--- config.mk ---
export PLATFORM = ihp-sg13g2
export DESIGN_NAME = mips_program_loader
export DESIGN_NICKNAME = d
export VERILOG_FILES = /design/src/rtl/mips_program_loader.sv
export SDC_FILE = /design/constraint.sdc
export NUM_CORES = 1
export LEC_CHECK = 0
export ABC_CLOCK_PERIOD_IN_PS = 1500
export BUFFER_PORTS_ARGS = -buffer_cell sg13g2_buf_2
export CORE_UTILIZATION = 55
export DETAILED_ROUTE_END_ITERATION = 16
export PLACE_DENSITY_LB_ADDON = 0.25
export SLEW_MARGIN = 20
export SYNTH_ARGS = -nofsm -noshare
export SYNTH_HDL_FRONTEND = slang
export SYNTH_SLANG_ARGS = --single-unit
--- constraint.sdc ---
create_clock -name i_clk -period 1.5 [get_ports i_clk]
set_input_delay 0 -clock i_clk [delete_from_list [all_inputs] [get_ports i_clk]]
set_output_delay 0 -clock i_clk [all_outputs]
set_load 0.1 [all_outputs]
--- src/rtl/mips_program_loader.sv ---
// Symbolic-instruction encoder feeding a small FIFO that streams MIPS words
// into instruction memory from a programmable base address.
module mips_program_loader #(
    parameter int ADDR_W = 10,
    parameter int DEPTH  = 4
) (
    input  logic              i_clk,
    input  logic              i_reset,
    input  logic              i_start,
    input  logic [ADDR_W-1:0] i_base_addr,
    input  logic              i_in_valid,
    output logic              o_in_ready,
    input  logic [3:0]        i_in_sel,
    input  logic [4:0]        i_in_rs,
    input  logic [4:0]        i_in_rt,
    input  logic [4:0]        i_in_rd,
    input  logic [25:0]       i_in_imm,
    input  logic              i_in_last,
    output logic              o_imem_we,
    input  logic              i_imem_ready,
    output logic [ADDR_W-1:0] o_imem_addr,
    output logic [31:0]       o_imem_wdata,
    output logic              o_done,
    output logic              o_err,
    output logic [ADDR_W:0]   o_word_count
);
    localparam int          PW       = $clog2(DEPTH);
    localparam logic [PW:0] FULL_CNT = (PW+1)'(DEPTH);
    localparam logic [3:0]  SEL_ILL  = 4'd15;

    typedef enum logic [1:0] {S_IDLE, S_RUN, S_DONE} state_t;

    state_t            r_state, w_state_nx;
    logic [31:0]       r_mem [DEPTH];
    logic [PW:0]       r_wptr, r_rptr;
    logic [ADDR_W-1:0] r_addr;
    logic [ADDR_W:0]   r_wcount;
    logic              r_err, r_last_seen;

    logic [PW:0] w_count, w_count_nx;
    logic        w_full, w_empty, w_in_ready, w_xfer, w_illegal, w_push;
    logic        w_we, w_commit, w_start, w_last_nx;
    logic [31:0] w_enc;

    // Pointers carry one extra wrap bit so full and empty are distinguishable.
    assign w_count    = r_wptr - r_rptr;
    assign w_full     = (w_count == FULL_CNT);
    assign w_empty    = (w_count == '0);
    assign w_in_ready = (r_state == S_RUN) && !w_full && !r_last_seen;
    assign w_xfer     = i_in_valid && w_in_ready;
    assign w_illegal  = (i_in_sel == SEL_ILL);
    assign w_push     = w_xfer && !w_illegal;
    assign w_we       = (r_state == S_RUN) && !w_empty;
    assign w_commit   = w_we && i_imem_ready;
    assign w_start    = i_start && (r_state != S_RUN);
    assign w_last_nx  = r_last_seen || (w_xfer && i_in_last);
    assign w_count_nx = w_count + (PW+1)'(w_push) - (PW+1)'(w_commit);

    always_comb begin
        w_enc = '0;
        case (i_in_sel)
            4'd1:  w_enc = {6'h00, i_in_rs, i_in_rt, i_in_rd, 5'h00, 6'h20};
            4'd2:  w_enc = {6'h00, i_in_rs, i_in_rt, i_in_rd, 5'h00, 6'h22};
            4'd3:  w_enc = {6'h00, i_in_rs, i_in_rt, i_in_rd, 5'h00, 6'h2A};
            4'd4:  w_enc = {6'h00, i_in_rs, i_in_rt, i_in_rd, 5'h00, 6'h27};
            4'd5:  w_enc = {6'h08, i_in_rs, i_in_rt, i_in_imm[15:0]};
            4'd6:  w_enc = {6'h0C, i_in_rs, i_in_rt, i_in_imm[15:0]};
            4'd7:  w_enc = {6'h0F, 5'h00,   i_in_rt, i_in_imm[15:0]};
            4'd8:  w_enc = {6'h23, i_in_rs, i_in_rt, i_in_imm[15:0]};
            4'd9:  w_enc = {6'h2B, i_in_rs, i_in_rt, i_in_imm[15:0]};
            4'd10: w_enc = {6'h04, i_in_rs, i_in_rt, i_in_imm[15:0]};
            4'd11: w_enc = {6'h05, i_in_rs, i_in_rt, i_in_imm[15:0]};
            4'd12: w_enc = {6'h02, i_in_imm};
            4'd13: w_enc = {6'h00, i_in_rs, 15'h0000, 6'h08};
            4'd14: w_enc = {6'h03, i_in_imm};
            default: w_enc = '0;
        endcase
    end

    // Look ahead on next-cycle occupancy so done rises the cycle after the final commit.
    always_comb begin
        w_state_nx = r_state;
        case (r_state)
            S_IDLE:  if (i_start) w_state_nx = S_RUN;
            S_RUN:   if (w_last_nx && (w_count_nx == '0)) w_state_nx = S_DONE;
            S_DONE:  if (i_start) w_state_nx = S_RUN;
            default: w_state_nx = S_IDLE;
        endcase
    end

    always_ff @(posedge i_clk) begin
        if (i_reset) r_state <= S_IDLE;
        else         r_state <= w_state_nx;
    end

    always_ff @(posedge i_clk) begin
        if (w_push) r_mem[r_wptr[PW-1:0]] <= w_enc;
    end

    always_ff @(posedge i_clk) begin
        if (i_reset) begin
            r_wptr      <= '0;
            r_rptr      <= '0;
            r_addr      <= '0;
            r_wcount    <= '0;
            r_err       <= 1'b0;
            r_last_seen <= 1'b0;
        end else if (w_start) begin
            r_wptr      <= '0;
            r_rptr      <= '0;
            r_addr      <= i_base_addr;
            r_wcount    <= '0;
            r_err       <= 1'b0;
            r_last_seen <= 1'b0;
        end else begin
            if (w_push) r_wptr <= r_wptr + 1'b1;
            if (w_commit) begin
                r_rptr   <= r_rptr + 1'b1;
                r_addr   <= r_addr + 1'b1;
                r_wcount <= r_wcount + 1'b1;
            end
            if (w_xfer && w_illegal) r_err <= 1'b1;
            if (w_xfer && i_in_last) r_last_seen <= 1'b1;
        end
    end

    assign o_in_ready   = w_in_ready;
    assign o_imem_we    = w_we;
    assign o_imem_addr  = r_addr;
    assign o_imem_wdata = w_empty ? 32'h0 : r_mem[r_rptr[PW-1:0]];
    assign o_done       = (r_state == S_DONE);
    assign o_err        = r_err;
    assign o_word_count = r_wcount;
endmodule
--- ihp-sg13g2_excerpts/config.mk ---
# Some lines of ihp-sg13g2/config.mk
# A value set with ?= is a default, which the design's own settings replace.
export DONT_USE_CELLS += \
sg13g2_lgcp_1 \
sg13g2_sighold \
sg13g2_slgcp_1 \
sg13g2_dfrbp_2
export MIN_ROUTING_LAYER    ?= Metal2
export MAX_ROUTING_LAYER    ?= Metal5
--- ihp-sg13g2_excerpts/tech.lef ---
# Some lines of ihp-sg13g2/lef/sg13g2_tech.lef
LAYER Metal1
  TYPE ROUTING ;
  DIRECTION HORIZONTAL ;
  PITCH 0.42 ;
  WIDTH 0.16 ;
END Metal1
LAYER Metal2
  TYPE ROUTING ;
  DIRECTION VERTICAL ;
  PITCH 0.48 ;
  WIDTH 0.20 ;
END Metal2
LAYER Metal3
  TYPE ROUTING ;
  DIRECTION HORIZONTAL ;
  PITCH 0.42 ;
  WIDTH 0.20 ;
END Metal3
LAYER Metal4
  TYPE ROUTING ;
  DIRECTION VERTICAL ;
  PITCH 0.48 ;
  WIDTH 0.20 ;
END Metal4
LAYER Metal5
  TYPE ROUTING ;
  DIRECTION HORIZONTAL ;
  PITCH 0.42 ;
  WIDTH 0.20 ;
END Metal5
# Some lines of ihp-sg13g2/lef/sg13g2_stdcell.lef
SITE CoreSite
  CLASS CORE ;
  SIZE 0.48 BY 3.78 ;
END CoreSite
--- ihp-sg13g2_excerpts/setRC.tcl ---
# Some lines of ihp-sg13g2/setRC.tcl
# Resistance in kohm and capacitance in pF, per um of wire. Final timing uses extracted values instead.
set_layer_rc -layer Metal2 -resistance 2.53519E-03 -capacitance 1.69121E-04
set_layer_rc -layer Metal3 -resistance 1.54329E-03 -capacitance 1.82832E-04
set_layer_rc -layer Metal4 -resistance 6.31424E-04 -capacitance 1.66454E-04
set_layer_rc -layer Metal5 -resistance 6.84051E-04 -capacitance 8.57431E-05
set_wire_rc -signal -resistance 2.07259E-03 -capacitance 1.73072E-04
set_wire_rc -clock -resistance 2.48603E-03 -capacitance 1.44812E-04
--- ihp-sg13g2_excerpts/cells.lib ---
/* Excerpt of the cell library that the flow read, with its values unchanged. It holds, for a
   selection of cell families, the type with the most instances after synthesis of run 1. It also
   covers part of the worst setup path after synthesis of run 1. Delay tables are given for some
   arcs of that path, cut to the rows and columns near its slews and loads. Of an arc's conditions,
   only those that set its delay on the path are kept. Further tables are examples, with their first
   few index points only. Other cells, attributes and tables are omitted. */
/* ihp-sg13g2/lib/sg13g2_stdcell_typ_1p20V_25C.lib */
library (sg13g2_stdcell_typ_1p20V_25C) {
  delay_model : table_lookup;
  capacitive_load_unit (1,pf);
  leakage_power_unit : "1pW";
  time_unit : "1ns";
  voltage_unit : "1V";
  nom_temperature : 25;
  nom_voltage : 1.2;
  operating_conditions (sg13g2_stdcell_typ_1p20V_25C) {
    process : 1;
    temperature : 25;
    voltage : 1.2;
  }
  power_lut_template (POWER_7x7ds1) {
    variable_1 : input_transition_time;
    variable_2 : total_output_net_capacitance;
  }
  lu_table_template (TIMING_DELAY_7x7ds1) {
    variable_1 : input_net_transition;
    variable_2 : total_output_net_capacitance;
  }
  power_lut_template (passive_POWER_7x1ds1) {
    variable_1 : input_transition_time;
  }
  cell (sg13g2_a21oi_1) {
    area : 9.072;
    pin (Y) {
      direction : "output";
      function : "!((A1*A2)+B1)";
      timing () {
        related_pin : "A2";
        timing_sense : negative_unate;
        timing_type : combinational;
        cell_rise (TIMING_DELAY_7x7ds1) {
          index_1 ("0.0186, 0.0966");
          index_2 ("0.001, 0.0234");
          values ( \
            "0.0549455, 0.186451", \
            "0.0831245, 0.219637" \
          );
        }
      }
    }
    pin (A1) {
      direction : "input";
      capacitance : 0.00301392;
      rise_capacitance : 0.00298592;
      fall_capacitance : 0.00304192;
    }
    pin (A2) {
      direction : "input";
      capacitance : 0.00304949;
      rise_capacitance : 0.00309582;
      fall_capacitance : 0.00300316;
    }
    pin (B1) {
      direction : "input";
      capacitance : 0.00287829;
      rise_capacitance : 0.0029488;
      fall_capacitance : 0.00280779;
    }
  }
  cell (sg13g2_and4_1) {
    area : 14.5152;
    pin (X) {
      direction : "output";
      function : "(A*B*C*D)";
      timing () {
        related_pin : "B";
        timing_sense : positive_unate;
        timing_type : combinational;
        cell_rise (TIMING_DELAY_7x7ds1) {
          index_1 ("0.3294, 0.6408");
          index_2 ("0.001, 0.0234");
          values ( \
            "0.217087, 0.304998", \
            "0.270831, 0.3647" \
          );
        }
      }
    }
    pin (A) {
      direction : "input";
      capacitance : 0.00236977;
      rise_capacitance : 0.0023564;
      fall_capacitance : 0.00238314;
    }
    pin (B) {
      direction : "input";
      capacitance : 0.00249579;
      rise_capacitance : 0.00253026;
      fall_capacitance : 0.00246131;
    }
    pin (C) {
      direction : "input";
      capacitance : 0.00249119;
      rise_capacitance : 0.00253497;
      fall_capacitance : 0.00244741;
    }
    pin (D) {
      direction : "input";
      capacitance : 0.00249915;
      rise_capacitance : 0.00255237;
      fall_capacitance : 0.00244592;
    }
  }
  cell (sg13g2_dfrbpq_1) {
    area : 48.9888;
    cell_leakage_power : 510.516;
    pin (Q) {
      direction : "output";
      function : "IQ";
      timing () {
        related_pin : "CLK";
        timing_sense : non_unate;
        timing_type : rising_edge;
        cell_rise (TIMING_DELAY_7x7ds1) {
          index_1 ("0.0186, 0.0966");
          index_2 ("0.0648, 0.108, 0.18, 0.3");
          values ( \
            "0.336742, 0.456284, 0.655461, 0.98727", \
            "0.374646, 0.494267, 0.693571, 1.02603" \
          );
        }
      }
    }
    pin (CLK) {
      direction : "input";
      capacitance : 0.00276968;
      rise_capacitance : 0.00296935;
      fall_capacitance : 0.00253673;
      internal_power () {
        rise_power (passive_POWER_7x1ds1) {
          index_1 ("0.0186, 0.0966");
          values ( \
            "0.0110468, 0.0106605" \
          );
        }
      }
    }
    pin (D) {
      direction : "input";
      capacitance : 0.00141962;
      rise_capacitance : 0.00140953;
      fall_capacitance : 0.00142972;
    }
    pin (RESET_B) {
      direction : "input";
      capacitance : 0.00508666;
      rise_capacitance : 0.00509659;
      fall_capacitance : 0.00507838;
    }
    ff (IQ,IQN) {
      clear : "RESET_B'";
      clocked_on : "CLK";
      next_state : "D";
    }
  }
  cell (sg13g2_mux2_1) {
    area : 18.144;
    cell_leakage_power : 246.339;
    pin (X) {
      direction : "output";
      function : "(!S*A0)+(S*A1)";
      internal_power () {
        related_pin : "S";
        rise_power (POWER_7x7ds1) {
          index_1 ("0.0186, 0.0966");
          index_2 ("0.001, 0.0234");
          values ( \
            "0.00907677, 0.00945737", \
            "0.00898543, 0.00934673" \
          );
        }
      }
    }
    pin (A0) {
      direction : "input";
      capacitance : 0.00278055;
      rise_capacitance : 0.00282301;
      fall_capacitance : 0.00273808;
    }
    pin (A1) {
      direction : "input";
      capacitance : 0.00288461;
      rise_capacitance : 0.0029269;
      fall_capacitance : 0.00284232;
    }
    pin (S) {
      direction : "input";
      capacitance : 0.00505031;
      rise_capacitance : 0.00509659;
      fall_capacitance : 0.00500403;
    }
  }
  cell (sg13g2_nand2_1) {
    area : 7.2576;
    cell_leakage_power : 81.2456;
    pin (Y) {
      direction : "output";
      function : "!(A*B)";
    }
    pin (A) {
      direction : "input";
      capacitance : 0.00288593;
      rise_capacitance : 0.00292764;
      fall_capacitance : 0.00284422;
    }
    pin (B) {
      direction : "input";
      capacitance : 0.00297812;
      rise_capacitance : 0.00309603;
      fall_capacitance : 0.0028602;
    }
  }
  cell (sg13g2_nand3_1) {
    area : 9.072;
    pin (Y) {
      direction : "output";
      function : "!(A*B*C)";
      timing () {
        related_pin : "C";
        timing_sense : negative_unate;
        timing_type : combinational;
        cell_fall (TIMING_DELAY_7x7ds1) {
          index_1 ("0.0186, 0.0966, 0.174");
          index_2 ("0.001, 0.0234, 0.039");
          values ( \
            "0.0571511, 0.192513, 0.285443", \
            "0.0828929, 0.223763, 0.317191", \
            "0.099889, 0.250183, 0.344842" \
          );
        }
      }
    }
    pin (A) {
      direction : "input";
      capacitance : 0.00287977;
      rise_capacitance : 0.00291574;
      fall_capacitance : 0.0028438;
    }
    pin (B) {
      direction : "input";
      capacitance : 0.00300949;
      rise_capacitance : 0.00311491;
      fall_capacitance : 0.00290407;
    }
    pin (C) {
      direction : "input";
      capacitance : 0.00297917;
      rise_capacitance : 0.00310025;
      fall_capacitance : 0.00285809;
    }
  }
  cell (sg13g2_nor4_2) {
    area : 21.7728;
    pin (Y) {
      direction : "output";
      function : "!(A+B+C+D)";
      timing () {
        related_pin : "D";
        timing_sense : negative_unate;
        timing_type : combinational;
        cell_rise (TIMING_DELAY_7x7ds1) {
          index_1 ("0.0186, 0.0966, 0.174, 0.3294");
          index_2 ("0.001, 0.0468");
          values ( \
            "0.0622659, 0.339914", \
            "0.0865372, 0.365531", \
            "0.10441, 0.392836", \
            "0.129409, 0.45039" \
          );
        }
      }
    }
    pin (A) {
      direction : "input";
      capacitance : 0.00575888;
      rise_capacitance : 0.00569235;
      fall_capacitance : 0.0058254;
    }
    pin (B) {
      direction : "input";
      capacitance : 0.00571716;
      rise_capacitance : 0.00569981;
      fall_capacitance : 0.0057345;
    }
    pin (C) {
      direction : "input";
      capacitance : 0.00567206;
      rise_capacitance : 0.00570015;
      fall_capacitance : 0.00564397;
    }
    pin (D) {
      direction : "input";
      capacitance : 0.00553397;
      rise_capacitance : 0.00571868;
      fall_capacitance : 0.00534926;
    }
  }
  cell (sg13g2_o21ai_1) {
    area : 9.072;
    cell_leakage_power : 126.64;
    pin (Y) {
      direction : "output";
      function : "!((A1+A2)*B1)";
    }
    pin (A1) {
      direction : "input";
      capacitance : 0.00337155;
      rise_capacitance : 0.00346418;
      fall_capacitance : 0.00327892;
    }
    pin (A2) {
      direction : "input";
      capacitance : 0.0033406;
      rise_capacitance : 0.00352754;
      fall_capacitance : 0.00315366;
    }
    pin (B1) {
      direction : "input";
      capacitance : 0.00320963;
      rise_capacitance : 0.00329962;
      fall_capacitance : 0.00311964;
    }
  }
  cell (sg13g2_xor2_1) {
    area : 14.5152;
    pin (X) {
      direction : "output";
      function : "(A^B)";
      timing () {
        related_pin : "B";
        timing_sense : positive_unate;
        timing_type : combinational;
        when : "!A";
        cell_fall (TIMING_DELAY_7x7ds1) {
          index_1 ("0.0186, 0.0966, 0.174");
          index_2 ("0.001, 0.0234");
          values ( \
            "0.0809645, 0.141876", \
            "0.112178, 0.174534", \
            "0.133433, 0.197358" \
          );
        }
      }
    }
    pin (A) {
      direction : "input";
      capacitance : 0.00574527;
      rise_capacitance : 0.00581365;
      fall_capacitance : 0.00567688;
    }
    pin (B) {
      direction : "input";
      capacitance : 0.00513561;
      rise_capacitance : 0.00521677;
      fall_capacitance : 0.00505445;
    }
  }
}
* Yosys cells after proc, flatten, opt, wreduce, memory -nomap -nowiden *
Memories as Yosys holds them, arrays and structs flattened. A register that Yosys moved wholly into a read port is not among the register bits.
Cells that the tools add are included.

storage, ports and cells
  output and inout port bits = 57
  bits in registers = 31
  memories = 1
  RAM bits = 128
  bits of input ports = 61

operators by class
  equal/unequal tests = 21
  reduce and logical (&&, ||, !) cells = 22
  multiplexer cells = 11
  $add $sub $neg = 7

memories
  name   words  width  rd ports  clocked after Yosys merged registers in  write ports  line  text
  r_mem  4      32     1         1                                        1            34    logic [31:0] r_mem [DEPTH];

operators by type and width
  operator                                                               count
  32-bit case mux with 14 select lines                                   1
  4-bit equality test, second input constant                             8
  32-bit 2-to-1 mux                                                      1
  10-bit 2-to-1 mux                                                      2
  4-bit by 3-bit equality test with 1-bit output, second input constant  4
  11-bit by 1-bit adder with 11-bit output, second input constant        1
  10-bit by 1-bit adder with 10-bit output, second input constant        1
  1-bit logical AND                                                      10
  4-bit by 2-bit equality test with 1-bit output, second input constant  2
  2-bit 2-to-1 mux                                                       4
  3-bit by 1-bit adder with 3-bit output, second input constant          2
  3-bit logical NOT                                                      2
  2-bit by 1-bit != test with 1-bit output, second input constant        3
  4-bit by 1-bit equality test with 1-bit output, second input constant  1
  1-bit logical NOT                                                      4
  2-bit case mux with 2 select lines                                     1
  2-bit OR reduction                                                     2
  3-bit by 1-bit adder with 3-bit output                                 1
  3-bit equality test, second input constant                             1
  3-bit by 1-bit subtractor with 3-bit output                            1
  3-bit subtractor                                                       1
  2-bit by 1-bit equality test with 1-bit output, second input constant  1
  2-bit equality test, second input constant                             1
  2-bit logical NOT                                                      1
  other kinds (4)                                                        5

* Logic depth before layout (Yosys ltp) *
Gate-level depths: netlist of run 1.

  depth after elaboration = 13
  mapped depth = 10

* Least setup slack after synthesis of run 1 *
Ideal clock, no wire load.

  path kind = register -> register
  start point = register r_addr[1], in the netlist o_imem_addr[1]
  end point = register r_addr[9], in the netlist o_imem_addr[9]
  setup time = 124 ps
  path buffers = 0
  setup slack = 30 ps
  cell stages (with the launch flop) = 7
  arrival = 1347 ps
  cells stage by stage = dfrbpq_1 > and4_1 > nand3_1 > nor4_2 > nand3_1 > xor2_1 > a21oi_1

on the way
  cells in the longest elaborated chain, start to end = 3

RTL lines
  item                                      line  text
  start, declared                           36    logic [ADDR_W-1:0] r_addr;
  start signal, assigned                    111   r_addr <= i_base_addr;
  start signal, assigned                    119   r_addr <= r_addr + 1'b1;
  10-bit by 1-bit adder with 10-bit output  119
  10-bit 2-to-1 mux                         117   if (w_commit) begin
  10-bit 2-to-1 mux                         108   end else if (w_start) begin

Every way passes these cells. The select of a mux whose other input is x is not followed.
A chain may end at the register's enable or synchronous reset.

* Worst setup path after layout of run 1 *
  start point = register r_wptr[2]
  end point = register r_addr[6], in the netlist o_imem_addr[6]

on the way
  cells in the longest elaborated chain, start to end = 6

RTL lines
  item                          line  text
  start, declared               35    logic [PW:0] r_wptr, r_rptr;
  start signal, assigned        116   if (w_push) r_wptr <= r_wptr + 1'b1;
  3-bit subtractor              46    assign w_count = r_wptr - r_rptr;
  3-bit logical NOT             48    assign w_empty = (w_count == '0);
  1-bit logical NOT             53    assign w_we = (r_state == S_RUN) && !w_empty;
  1-bit logical AND             53
  1-bit logical AND             54    assign w_commit = w_we && i_imem_ready;
  2-bit nonzero test (no line)  n/a

Every way passes these cells.

* Cells and area after synthesis of run 1, for the excerpt's cell types *
cells by type
  cell type         count  total area (µm²)
  dfrbpq_1          157    7691.2
  o21ai_1           96     870.9
  nand2_1           85     616.9
  mux2_1            68     1233.8
  a21oi_1           38     344.7
  xor2_1            15     217.7
  nand3_1           13     117.9
  and4_1            5      72.6
  nor4_2            4      87.1
  other types (26)  285    3822.7
  total             766    15075.6

* Worst setup path after synthesis of run 1, arc by arc *
Ideal clock, no wire load.

start of the path
  path kind = register -> register
  launch clock arrival = 0.0000 ns

arc by arc
  cell type  pins      transitions   slew at the input (ns)  fanout  load capacitance (pF)  cell delay (ns)  arrival at the output (ns)
  dfrbpq_1   CLK -> Q  rise -> rise  0.0000                  4       0.1114                 0.4568           0.4568
  and4_1     B -> X    rise -> rise  0.4561                  3       0.0093                 0.2724           0.7292
  nand3_1    C -> Y    rise -> fall  0.0732                  2       0.0082                 0.1197           0.8489
  nor4_2     D -> Y    fall -> rise  0.1563                  3       0.0109                 0.1622           1.0112
  nand3_1    C -> Y    rise -> fall  0.1661                  1       0.0050                 0.1252           1.1364
  xor2_1     B -> X    fall -> fall  0.1317                  1       0.0030                 0.1275           1.2638
  a21oi_1    A2 -> Y   fall -> rise  0.0885                  1       0.0014                 0.0827           1.3465

at the end point
  arrival = 1.3465 ns
  data required time = 1.3761 ns
  setup slack = 0.0296 ns

==> impl_results.md, run 1 <==
* Status: finished, violations left
* Failing checks: max-fanout violations
* Final Wtd Congestion at 0.5418
* Initial antenna violation count at 0
* Predominant post-synthesis flop cell: dfrbpq_1
* Final core utilization at 0.7357
* Max-fanout violation count at 1
* Maximum root-to-sink buffer count at 3
* Worst-Skew Late Latency at 0.37 ns
* Final worst slack at 0.06174 ns
* Setup TNS at 0 ns
* Post-synth top area share at 0.5102
* Die extent in x at 200.6 um
* Sink Count at 157
* Netlist area before placement at 15,080 sq um
* Pwr Density at 631.3 nW/um^2
* Rel. slew slack at 0.8514
* CTS tree: built
* Worst reg2reg path depth at 8
* Core ar. at 26,840 sq um
* Leakage power total at 0.6041 uW
* XOR/XNOR Fraction of Synth Area at 0.03177
* Placed cell areas at 17,400 sq um
* Number of fill cells at 1,124
* Final instance area at 19,740 sq um
* Grt ovf at 0
* Final nets at 1,214
* Final worst path period share at 0.9588
* Seq/Total Area, Yosys at 0.5102
* Kind of critical path: flip-flop to flip-flop
* Final Max Slew Viols at 0
* Critical path startpoint category: flip-flop
* Proportion of synthesized area in mux cells at 0.1602
* Min-delay worst type: input port to flip-flop
* TritonCTS Buffers at 49
* Yosys cell types at 35
* FF+latch area at 7699 sq um
* Syn_area_per_cell at 19.68 sq um
* Vias per inst at 5.552
* Max Clock Skew at 0.006577 ns
* RSZ-0062 raised after global routing: yes
* Largest net degree at the start of global routing at 17
* Largest family of logic cells by synthesized area: multiplexers
* Synth area leaders: dfrbpq_1, mux2_1, mux4_1, o21ai_1, nand2_1
* Via Count at 6,407
* Non-filler cells, final at 1,154
* Die Area at 40,220 sq um
* Placed cells at 1,061
* Critical Path AT at 1.69 ns
* H-tree level count at 5
* Std cell rows at 43
* Worst-Margin Slew at 0.3726 ns
* Dpl ws at 0.1149 ns
* Initial Util at 0.5617
* Share of cells above drive strength 1 at 0.1889
* Dominant cell type by area after synthesis: dfrbpq_1
* First-pass GRT wire length at 44,140 um
* Routed Antenna Nets at 0
* Fin crit period at 1.438 ns
* FMAX at 0.6953 GHz
* Number of port buffers at 116
* Compound-Gate Fraction of Synth Area at 0.09807
* I/O Pins at 118
* Maximum vdd ir drop at 0.006314 V
* Flops & latches, synth at 157
* Most frequent cells after synthesis: dfrbpq_1, o21ai_1, nand2_1
* CP Capture Type: flip-flop
* Die H at 200.6 um
* Layout area overhead at 30.97%
* Vias in the first global route at 6,870
* Drt first-iter violations at 264
* CP Max Fanout at 6
* Final HPWL DP at 20,880 um
* Gate Count Post-Synth at 766
* Area of the multi-input gates at 6376 sq um
* Total track usage at 0.09495
* N_diodes at 0
* Hold Vio Cnt, Final at 0
* WL final at 28,120 um
* Hold path cells at 3
* Max-cap violations at 0
* Drt first pass iters at 5
* Post-DR wirelength/cell at 24.37 um
* Final Setup Violations at 0
* DR DRC count at 0
* Clk slew on worst S/H paths at 0.03 ns
* Most common cell in the netlist: dfrbpq_1
* Simple-Gate Fraction of Synth Area at 0.1307
* Synth warn at 1
* Well tap count at 0
* Critical path required time at 1.75 ns
* CTS root buffer: buf_8
-- where the power goes --
| group | total [uW] | internal (uW) | switching, uW |
|---|---|---|---|
| sequential | 6520 | 6350 | 175 |
| clock | 4550 | 3160 | 1380 |
| combinational | 1400 | 676 | 721 |
-- metrics by stage --
step           hold WS, ns  total power (uW)
6_report           0.02141             12460
4_1_cts           0.001614             12490
5_1_grt           0.006650             12860
3_5_place_dp        0.1857              7865
3_3_place_gp        0.1800              7827
2_1_floorplan      0.09557              7521
-- what timing repair did --
action | 4_1_cts | 5_1_grt
hold endpoints to repair | 68 | 0
pin swaps | 3 | 4
setup endpoints to repair | 27 | 109
setup buffers | 3 | 4
resized for setup | 22 | 27
hold buffers | 34 | 0
-- logic make-up after synthesis --
| family | after synthesis |
|---|---|
| AO/OA/AOI/OAI | 154 |
| XOR/XNOR | 33 |
| buffers and inverters | 90 |
| flip-flops | 157 |
| multiplexers | 99 |
| other | 2 |
| AND/OR/NAND/NOR | 231 |
-- worst max-delay path: stages, from the launching register on --
cell and delay, ns:
dfrbpq_1 0.22, xnor2_1 0.13, buf_2 0.12, and3_2 0.20, nor3_2 0.06, xnor2_1 0.07
nor2_1 0.05, nor3_1 0.08, dlygate4sd3_1 0.38
-- per-layer routing --
metal | up-vias | routed length (um) | track usage
Metal5 | - | 11 | 0
Metal2 | 2823 | 15360 | 0.2360
Metal1 | 3452 | - | -
Metal3 | 128 | 11830 | 0.1495
Metal4 | 4 | 913 | 0.003439
-- path summary, 6_finish.rpt --
path	startpoint	endpoint	slack, ns
max	r_wptr[2]	o_imem_addr[6]	0.06
min reg2reg	r_mem[1][9]	r_mem[1][9]	0.28
min	i_in_imm[2]	r_mem[1][2]	0.02
max reg2reg	r_wptr[2]	o_imem_addr[6]	0.06
-- final cells by class --
| cell class | instances | area share |
|---|---|---|
| Clock buffer | 49 | 0.07618 |
| Clock inverter | 3 | 0.0008271 |
| Inverter | 27 | 0.007443 |
| Multi-Input combinational cell | 517 | 0.3229 |
| Sequential cell | 157 | 0.3899 |
| Tie cell | 158 | 0.05808 |
| Timing Repair Buffer | 243 | 0.1446 |
-- placed cells by master, fill, tap and decap left out, types with 7 or more instances in the layout --
cell type,count
tiehi,157
inv_1,30
nand2_1,84
nor2_1,50
xnor2_1,18
dlygate4sd3_1,34
a22oi_1,7
xor2_1,15
buf_1,57
dfrbpq_1,153
buf_4,32
o21ai_1,96
mux2_1,68
nor3_1,10
buf_16,24
buf_8,36
mux4_1,31
a21oi_1,38
and2_1,38
nand3_1,13
a221oi_1,12
buf_2,109
-- sequential cells by signal, indices dropped and copies added (netlist names), named ones only --
register and count:
r_mem 124, o_word_count 11, o_imem_addr 10, r_rptr 3
r_wptr 3, r_state 2, o_err 1, r_last_seen 1
Power figures use the tool's default switching activity.
==> run 2: changes to the inputs <==
--- a/config.mk
+++ b/config.mk
@@ -7,7 +7,7 @@
 export LEC_CHECK = 0
 export ABC_CLOCK_PERIOD_IN_PS = 1500
 export BUFFER_PORTS_ARGS = -buffer_cell sg13g2_buf_2
-export CORE_UTILIZATION = 55
+export CORE_UTILIZATION = 40
 export DETAILED_ROUTE_END_ITERATION = 16
 export PLACE_DENSITY_LB_ADDON = 0.25
 export SLEW_MARGIN = 20
==> impl_results.md, run 2 (same netlist as run 1, synthesis figures left out) <==
* Leakage power total at 1.180 uW (+95%)
* Number of port buffers at 116 (unchanged)
* Std cell rows at 50 (+16%)
* TritonCTS Buffers at 49 (unchanged)
* Rel. slew slack at 0.8450 (-0.006337)
* DR DRC count at 0 (unchanged)
* Total track usage at 0.07621 (-0.01875)
* Initial Util at 0.4124 (-0.1494)
* First-pass GRT wire length at 46,070 um (+4.4%)
* Logic pwr share at 0.118 (+0.006)
* Switching pwr at 2319 uW (+1.8%)
* Core ar. at 36,560 sq um (+36%)
* Critical path required time at 1.75 ns (about the same)
* Post-DR wirelength/cell at 25.30 um (+3.8%)
* WL final at 29,580 um (+5.2%)
* Crit path largest cell delay at 0.19 ns (-0.19 ns)
* Vias per inst at 5.444 (-1.9%)
* I/O Pins at 118 (unchanged)
* Share of cells above drive strength 1 at 0.1950 (+0.006130)
* Via Count at 6,364 (-0.67%)
* CP cell instances: nand2b_1, nor4_2, nand2_1, nor3_1, buf_8, buf_4, mux2_1
* Final Setup Violations at 0 (unchanged)
* Fin crit period at 1.399 ns (-0.03887 ns)
* H-tree level count at 5 (unchanged)
* Routed Antenna Nets at 0 (unchanged)
* Max-fanout violation count at 1 (unchanged)
* Final Max Slew Viols at 0 (unchanged)
* Die Area at 52,510 sq um (+31%)
* Critical Path AT at 1.65 ns (-0.04 ns)
* Maximum root-to-sink buffer count at 3 (unchanged)
* Placed cell areas at 17,930 sq um (+3.0%)
* Worst-Margin Slew at 0.3885 ns (+0.01589 ns)
* Pwr Density at 616.4 nW/um^2 (-2.4%)
* Vias in the first global route at 6,840 (-0.44%)
* Initial antenna violation count at 0 (unchanged)
* Status: finished, violations left
* Final HPWL DP at 22,320 um (+6.9%)
* Commonest non-fill, non-tap cell in the layout: tiehi
* Final hold slack at 0.01106 ns (-0.01035 ns)
* RSZ-0062 raised after global routing: yes
* CP Capture Type: flip-flop
* Final instance area at 20,390 sq um (+3.3%)
* CTS root buffer: buf_8
* Hold Vio Cnt, Final at 0 (unchanged)
* Min-delay worst type: input port to flip-flop
* Commonest non-fill, non-tap cells in the layout: tiehi, dfrbpq_1, buf_2, o21ai_1, nand2_1
* Largest net degree at the start of global routing at 17 (unchanged)
* Switch share at 0.1845 (+0.001680)
* Failing checks: max-fanout violations
* Flop pwr share at 0.518 (-0.005)
* Final worst path period share at 0.9329 (-0.02592)
* Max-cap violations at 0 (unchanged)
* Grt ovf at 0 (unchanged)
* Worst-Skew Late Latency at 0.37 ns (about the same)
* Kind of critical path: flip-flop to flip-flop
* Critical-path top delay cell: dfrbpq_1
* Layout area overhead at 35.25%
* Die extent in x at 229.1 um (+14%)
* Pint at 10,250 uW (+0.61%)
* Drt first-iter violations at 248 (-6.1%)
* Drt first pass iters at 4 (-1)
* Non-filler cells, final at 1,169 (+1.3%)
* FMAX at 0.7146 GHz (+2.8%)
* CTS tree: built
* Max FFs per register at 124 (unchanged)
* Die H at 229.1 um (+14%)
* Setup TNS at 0 ns (unchanged)
* CP Max Fanout at 8 (+2)
* Final Wtd Congestion at 0.5287 (-2.4%)
* Sink Count at 157 (unchanged)
* Critical path startpoint category: flip-flop
* Maximum vdd ir drop at 0.02475 V (+290%)
* Clk pwr share at 0.364 (about the same)
* Well tap count at 0 (unchanged)
* Final nets at 1,229 (+1.2%)
* N_diodes at 0 (unchanged)
* Placed cells at 1,064 (+0.28%)
* Max Clock Skew at 0.005726 ns (-0.0008505 ns)
* Clk slew on worst S/H paths at 0.03 ns (about the same)
[run 2: changes by cell type in the layout (fill, tap and decap cells not counted), sizes merged]
cell,delta
dlygate4sd3,+6
buf,+9
[run 2: layout make-up]
class,count,area [sq um]
fillers,1903,16170
flip-flops and latches,157,7700
multi-input cells,517,6367
repair buffers,258,3509
clock buffers,49,1504
tie cells,158,1147
inverters,27,147.0
clock inverters,3,16.33
[run 2: power groups by stage]
stage	Clock, uW	Sequential (uW)	Combinational [uW]
finish	4570	6510	1480
global route	4850	6550	1610
CTS	4640	6520	1470
detailed placement	0	6560	1380
global placement	0	6550	1370
floorplan	0	6580	938
[run 2: per-stage QoR]
stage	util	setup slack (ns)	total power (uW)
2_1_floorplan	-	0.02961	7521
3_3_place_gp	0.4905	0.1259	7923
3_5_place_dp	0.4905	0.04743	7944
4_1_cts	0.5510	0.0006956	12620
5_1_grt	0.5577	-0.006815	13000
6_report	0.5577	0.1006	12570
[run 2: final timing paths]
check | startpoint | endpoint | slack (ns) | depth (start not counted)
worst max-delay path | r_state[1] | r_mem[2][24] | 0.10 | 7
worst min-delay path | i_in_sel[1] | o_err | 0.01 | 4
worst max register to register | r_state[1] | r_mem[2][24] | 0.10 | 7
worst min register to register | r_mem[3][6] | r_mem[3][6] | 0.28 | 2
[run 2: worst max-delay path: cells and delay by family, from the launching register on]
family                 cells  cell delay (ns)
muxes                      1             0.18
and+or+nand+nor            4             0.62
buffers and inverters      2             0.29
DFF                        1             0.19
[run 2: routing by layer]
layer | wire [um] | global-route usage | vias to the layer above
Metal1 | - | - | 3474
Metal2 | 15380 | 0.1834 | 2798
Metal3 | 13600 | 0.1266 | 92
Metal4 | 602 | 0 | 0
Metal5 | 0 | 0 | -
[run 2: what timing repair did]
item                                    4_1_cts  5_1_grt
endpoints found under the setup margin       31       47
pin swaps                                     1        8
setup buffers                                 1       13
hold endpoints to repair                     80        6
gates resized for setup                      17       33
hold buffers                                 37        3
==> run 3: changes to the inputs <==
--- a/config.mk
+++ b/config.mk
@@ -5,6 +5,7 @@
 export SDC_FILE = /design/constraint.sdc
 export NUM_CORES = 1
 export LEC_CHECK = 0
+export ABC_AREA = 1
 export ABC_CLOCK_PERIOD_IN_PS = 1500
 export BUFFER_PORTS_ARGS = -buffer_cell sg13g2_buf_2
 export CORE_UTILIZATION = 40
==> impl_results.md, run 3 <==
* Initial antenna violation count at 0 (unchanged)
* Die Area at 51,400 sq um (-2.1%)
* Gate Count Post-Synth at 948 (+24%)
* Fin crit period at 1.535 ns (+0.1360 ns)
* Die extent in x at 226.7 um (-1.1%)
* Critical Path AT at 1.78 ns (+0.13 ns)
* CP Max Fanout at 8 (unchanged)
* Synth warn at 1 (unchanged)
* Max Clock Skew at 0.008862 ns (+0.003136 ns)
* Switching pwr at 2368 uW (+2.1%)
* N_diodes at 0 (unchanged)
* Flop pwr share at 0.505 (-0.013)
* Netlist area before placement at 14,700 sq um (-2.5%)
* Status: finished, violations left
* Most common cell in the netlist: dfrbpq_1
* Core ar. at 36,110 sq um (-1.2%)
* Worst reg2reg path depth at 14 (+7)
* Maximum root-to-sink buffer count at 3 (unchanged)
* Final Max Slew Viols at 0 (unchanged)
* Min-delay worst type: input port to flip-flop
* Final worst path period share at 1.024 (+0.09070)
* Logic pwr share at 0.120 (+0.002)
* Layout area overhead at 54.86%
* Sink Count at 157 (unchanged)
* Rel. slew slack at 0.8512 (+0.006158)
* Final HPWL DP at 23,400 um (+4.8%)
* Number of port buffers at 116 (unchanged)
* Initial Util at 0.4072 (-0.005171)
* Worst-Skew Late Latency at 0.38 ns (about the same)
* Crit path from: r_rptr[1]
* Critical path startpoint category: flip-flop
* Seq/Total Area, Yosys at 0.5232 (+0.01303)
* Clk slew on worst S/H paths at 0.03 ns (about the same)
* Final Wtd Congestion at 0.5432 (+2.7%)
* First-pass GRT wire length at 48,840 um (+6.0%)
* Share of cells above drive strength 1 at 0.2840 (+0.08896)
* Maximum vdd ir drop at 0.01079 V (-56%)
* Reg-to-Reg End: r_mem[1][8]
* Drt first-iter violations at 397 (+60%)
* Grt ovf at 0 (unchanged)
* I/O Pins at 118 (unchanged)
* Clk pwr share at 0.375 (+0.011)
* Max-fanout violation count at 1 (unchanged)
* Final worst slack at -0.03543 ns (-0.1360 ns)
* Pwr Density at 540.5 nW/um^2 (-12%)
* Placed cells at 1,271 (+19%)
* Syn_area_per_cell at 15.51 sq um (-21%)
* Flops & latches, synth at 157 (unchanged)
* Well tap count at 0 (unchanged)
* WL final at 32,880 um (+11%)
* R2r setup slk at -0.04 ns (-0.14 ns)
* Worst setup path endpoint: r_mem[1][8]
* Yosys cell types at 31 (-11%)
* Dominant cell type by area after synthesis: dfrbpq_1
* Commonest non-fill, non-tap cells in the layout: tiehi, dfrbpq_1, buf_2, nand2_1, inv_1
* Synth area leaders: dfrbpq_1, a21oi_1, nor2_1, nand2_1, o21ai_1
* Max-cap violations at 0 (unchanged)
* Post-synth top area share at 0.5232 (+0.01303)
* DR DRC count at 0 (unchanged)
* Hold Vio Cnt, Final at 0 (unchanged)
* H-tree level count at 5 (unchanged)
* Via Count at 7,566 (+19%)
* Largest net degree at the start of global routing at 17 (unchanged)
* Worst-Margin Slew at 0.3731 ns (-0.01544 ns)
* Commonest non-fill, non-tap cell in the layout: tiehi
* Final nets at 1,471 (+20%)
* Vias in the first global route at 7,541 (+10%)
* CTS root buffer: buf_8
* CP Capture Type: flip-flop
* FMAX at 0.6513 GHz (-8.9%)
* Leakage power total at 1.055 uW (-11%)
* Predominant post-synthesis flop cell: dfrbpq_1
* TritonCTS Buffers at 49 (unchanged)
* Non-filler cells, final at 1,412 (+21%)
* Setup TNS at -0.3750 ns (-0.3750 ns)
* Kind of critical path: flip-flop to flip-flop
* RSZ-0062 raised after global routing: yes
* Max FFs per register at 124 (unchanged)
* Routed Antenna Nets at 0 (unchanged)
* Std cell rows at 50 (unchanged)
* CTS tree: built
* Drt first pass iters at 5 (+1)
* Total Power at 12,310 uW (-2.1%)
* Switch share at 0.1924 (+0.007840)
* Failing checks: max-fanout violations, negative setup slack
* Total track usage at 0.08139 (+0.005188)
* Vias per inst at 5.358 (-1.6%)
* Post-DR wirelength/cell at 23.29 um (-8.0%)
* FF-to-FF Start: r_rptr[1]
* Critical path required time at 1.74 ns (about the same)
* Most frequent cells after synthesis: dfrbpq_1, nor2_1, nand2_1
* Die H at 226.7 um (-1.1%)
* Pint at 9938 uW (-3.0%)
* Final Setup Violations at 24 (+24)
[run 3: layout make-up]
type                       instances  area, sq um
clock buffer                      50         1511
clock inverter                     3        16.33
fill                            1778        13340
inverter                         105        604.2
multi-input combinational        626         6196
sequential                       157         7708
tie                              158         1147
timing repair buffer             313         5585
[run 3: worst min path at each step]
| stage | cells after the start | from | slack [ns] | end |
|---|---|---|---|---|
| 4_1_cts | 6 | i_in_sel[2] | 0.02 | r_mem[1][31] |
| 2_1_floorplan | 2 | i_start | 0.11 | r_state[0] |
| 3_5_place_dp | 3 | i_base_addr[8] | 0.20 | o_imem_addr[8] |
| 6_report | 5 | i_in_sel[2] | 0.05 | o_err |
| 3_3_place_gp | 3 | i_start | 0.20 | r_state[0] |
| 5_1_grt | 5 | i_in_imm[1] | 0.04 | r_mem[0][1] |
[run 3: power by group through the flow]
stage               combinational (uW)  clock (uW)  sequential [uW]
floorplan                          730           0             6290
global placement                  1190           0             6240
detailed placement                1200           0             6250
CTS                               1330        4660             6210
global route                      1610        4870             6230
finish                            1480        4620             6210
[run 3: critical path, cell delays in order, from the launching register on]
cell	delay, ns
dfrbpq_2	0.20
inv_1	0.05
nor2_1	0.04
o21ai_1	0.13
nand2_2	0.07
nand3_1	0.06
nand3_1	0.12
nor2_2	0.11
buf_2	0.11
nand3_1	0.12
buf_8	0.13
buf_8	0.09
buf_8	0.08
nor2_1	0.05
a21oi_1	0.05
[run 3: layer usage]
layer   share of wire  global-route usage  vias to the layer above  wire length, um
Metal5       0.000030                   0                        -                1
Metal4          0.023                   0                        2              766
Metal2           0.57              0.2122                     3391            18810
Metal3           0.40              0.1227                      156            13300
Metal1              -                   -                     4017                -
[run 3: cells by family (layout without fill, tap and decap cells)]
family,Yosys count,after routing,share of synthesized area
other,2,158,0.0009874
muxes,31,31,0.03826
xor gates and xnor gates,9,9,0.008887
and+or+nand+nor,334,334,0.1765
buffers and inverters,163,471,0.08381
DFF,157,157,0.5232
AOI/OAI and AO/OA,252,252,0.1683
[run 3: timing repair]
| action | CTS | global route |
|---|---|---|
| setup buffers | 1 | 31 |
| hold endpoints to repair | 107 | 0 |
| cloned | 0 | 0 |
| hold buffers | 56 | 0 |
| gates resized for setup | 41 | 213 |
| setup endpoints to repair | 70 | 164 |
| pin swaps | 2 | 26 |
[run 3: per-stage QoR]
step | cell area, sq um | setup WS (ns) | utilization | hold slack (ns)
finish | 22770 | -0.03543 | 0.6306 | 0.04981
CTS | 20990 | -0.03131 | 0.5815 | 0.02117
global placement | 18400 | 0.007240 | 0.5097 | 0.1987
global route | 22770 | -0.1915 | 0.6306 | 0.04092
detailed placement | 18400 | -0.03615 | 0.5097 | 0.2028
floorplan | 15840 | 0.0006293 | - | 0.1145
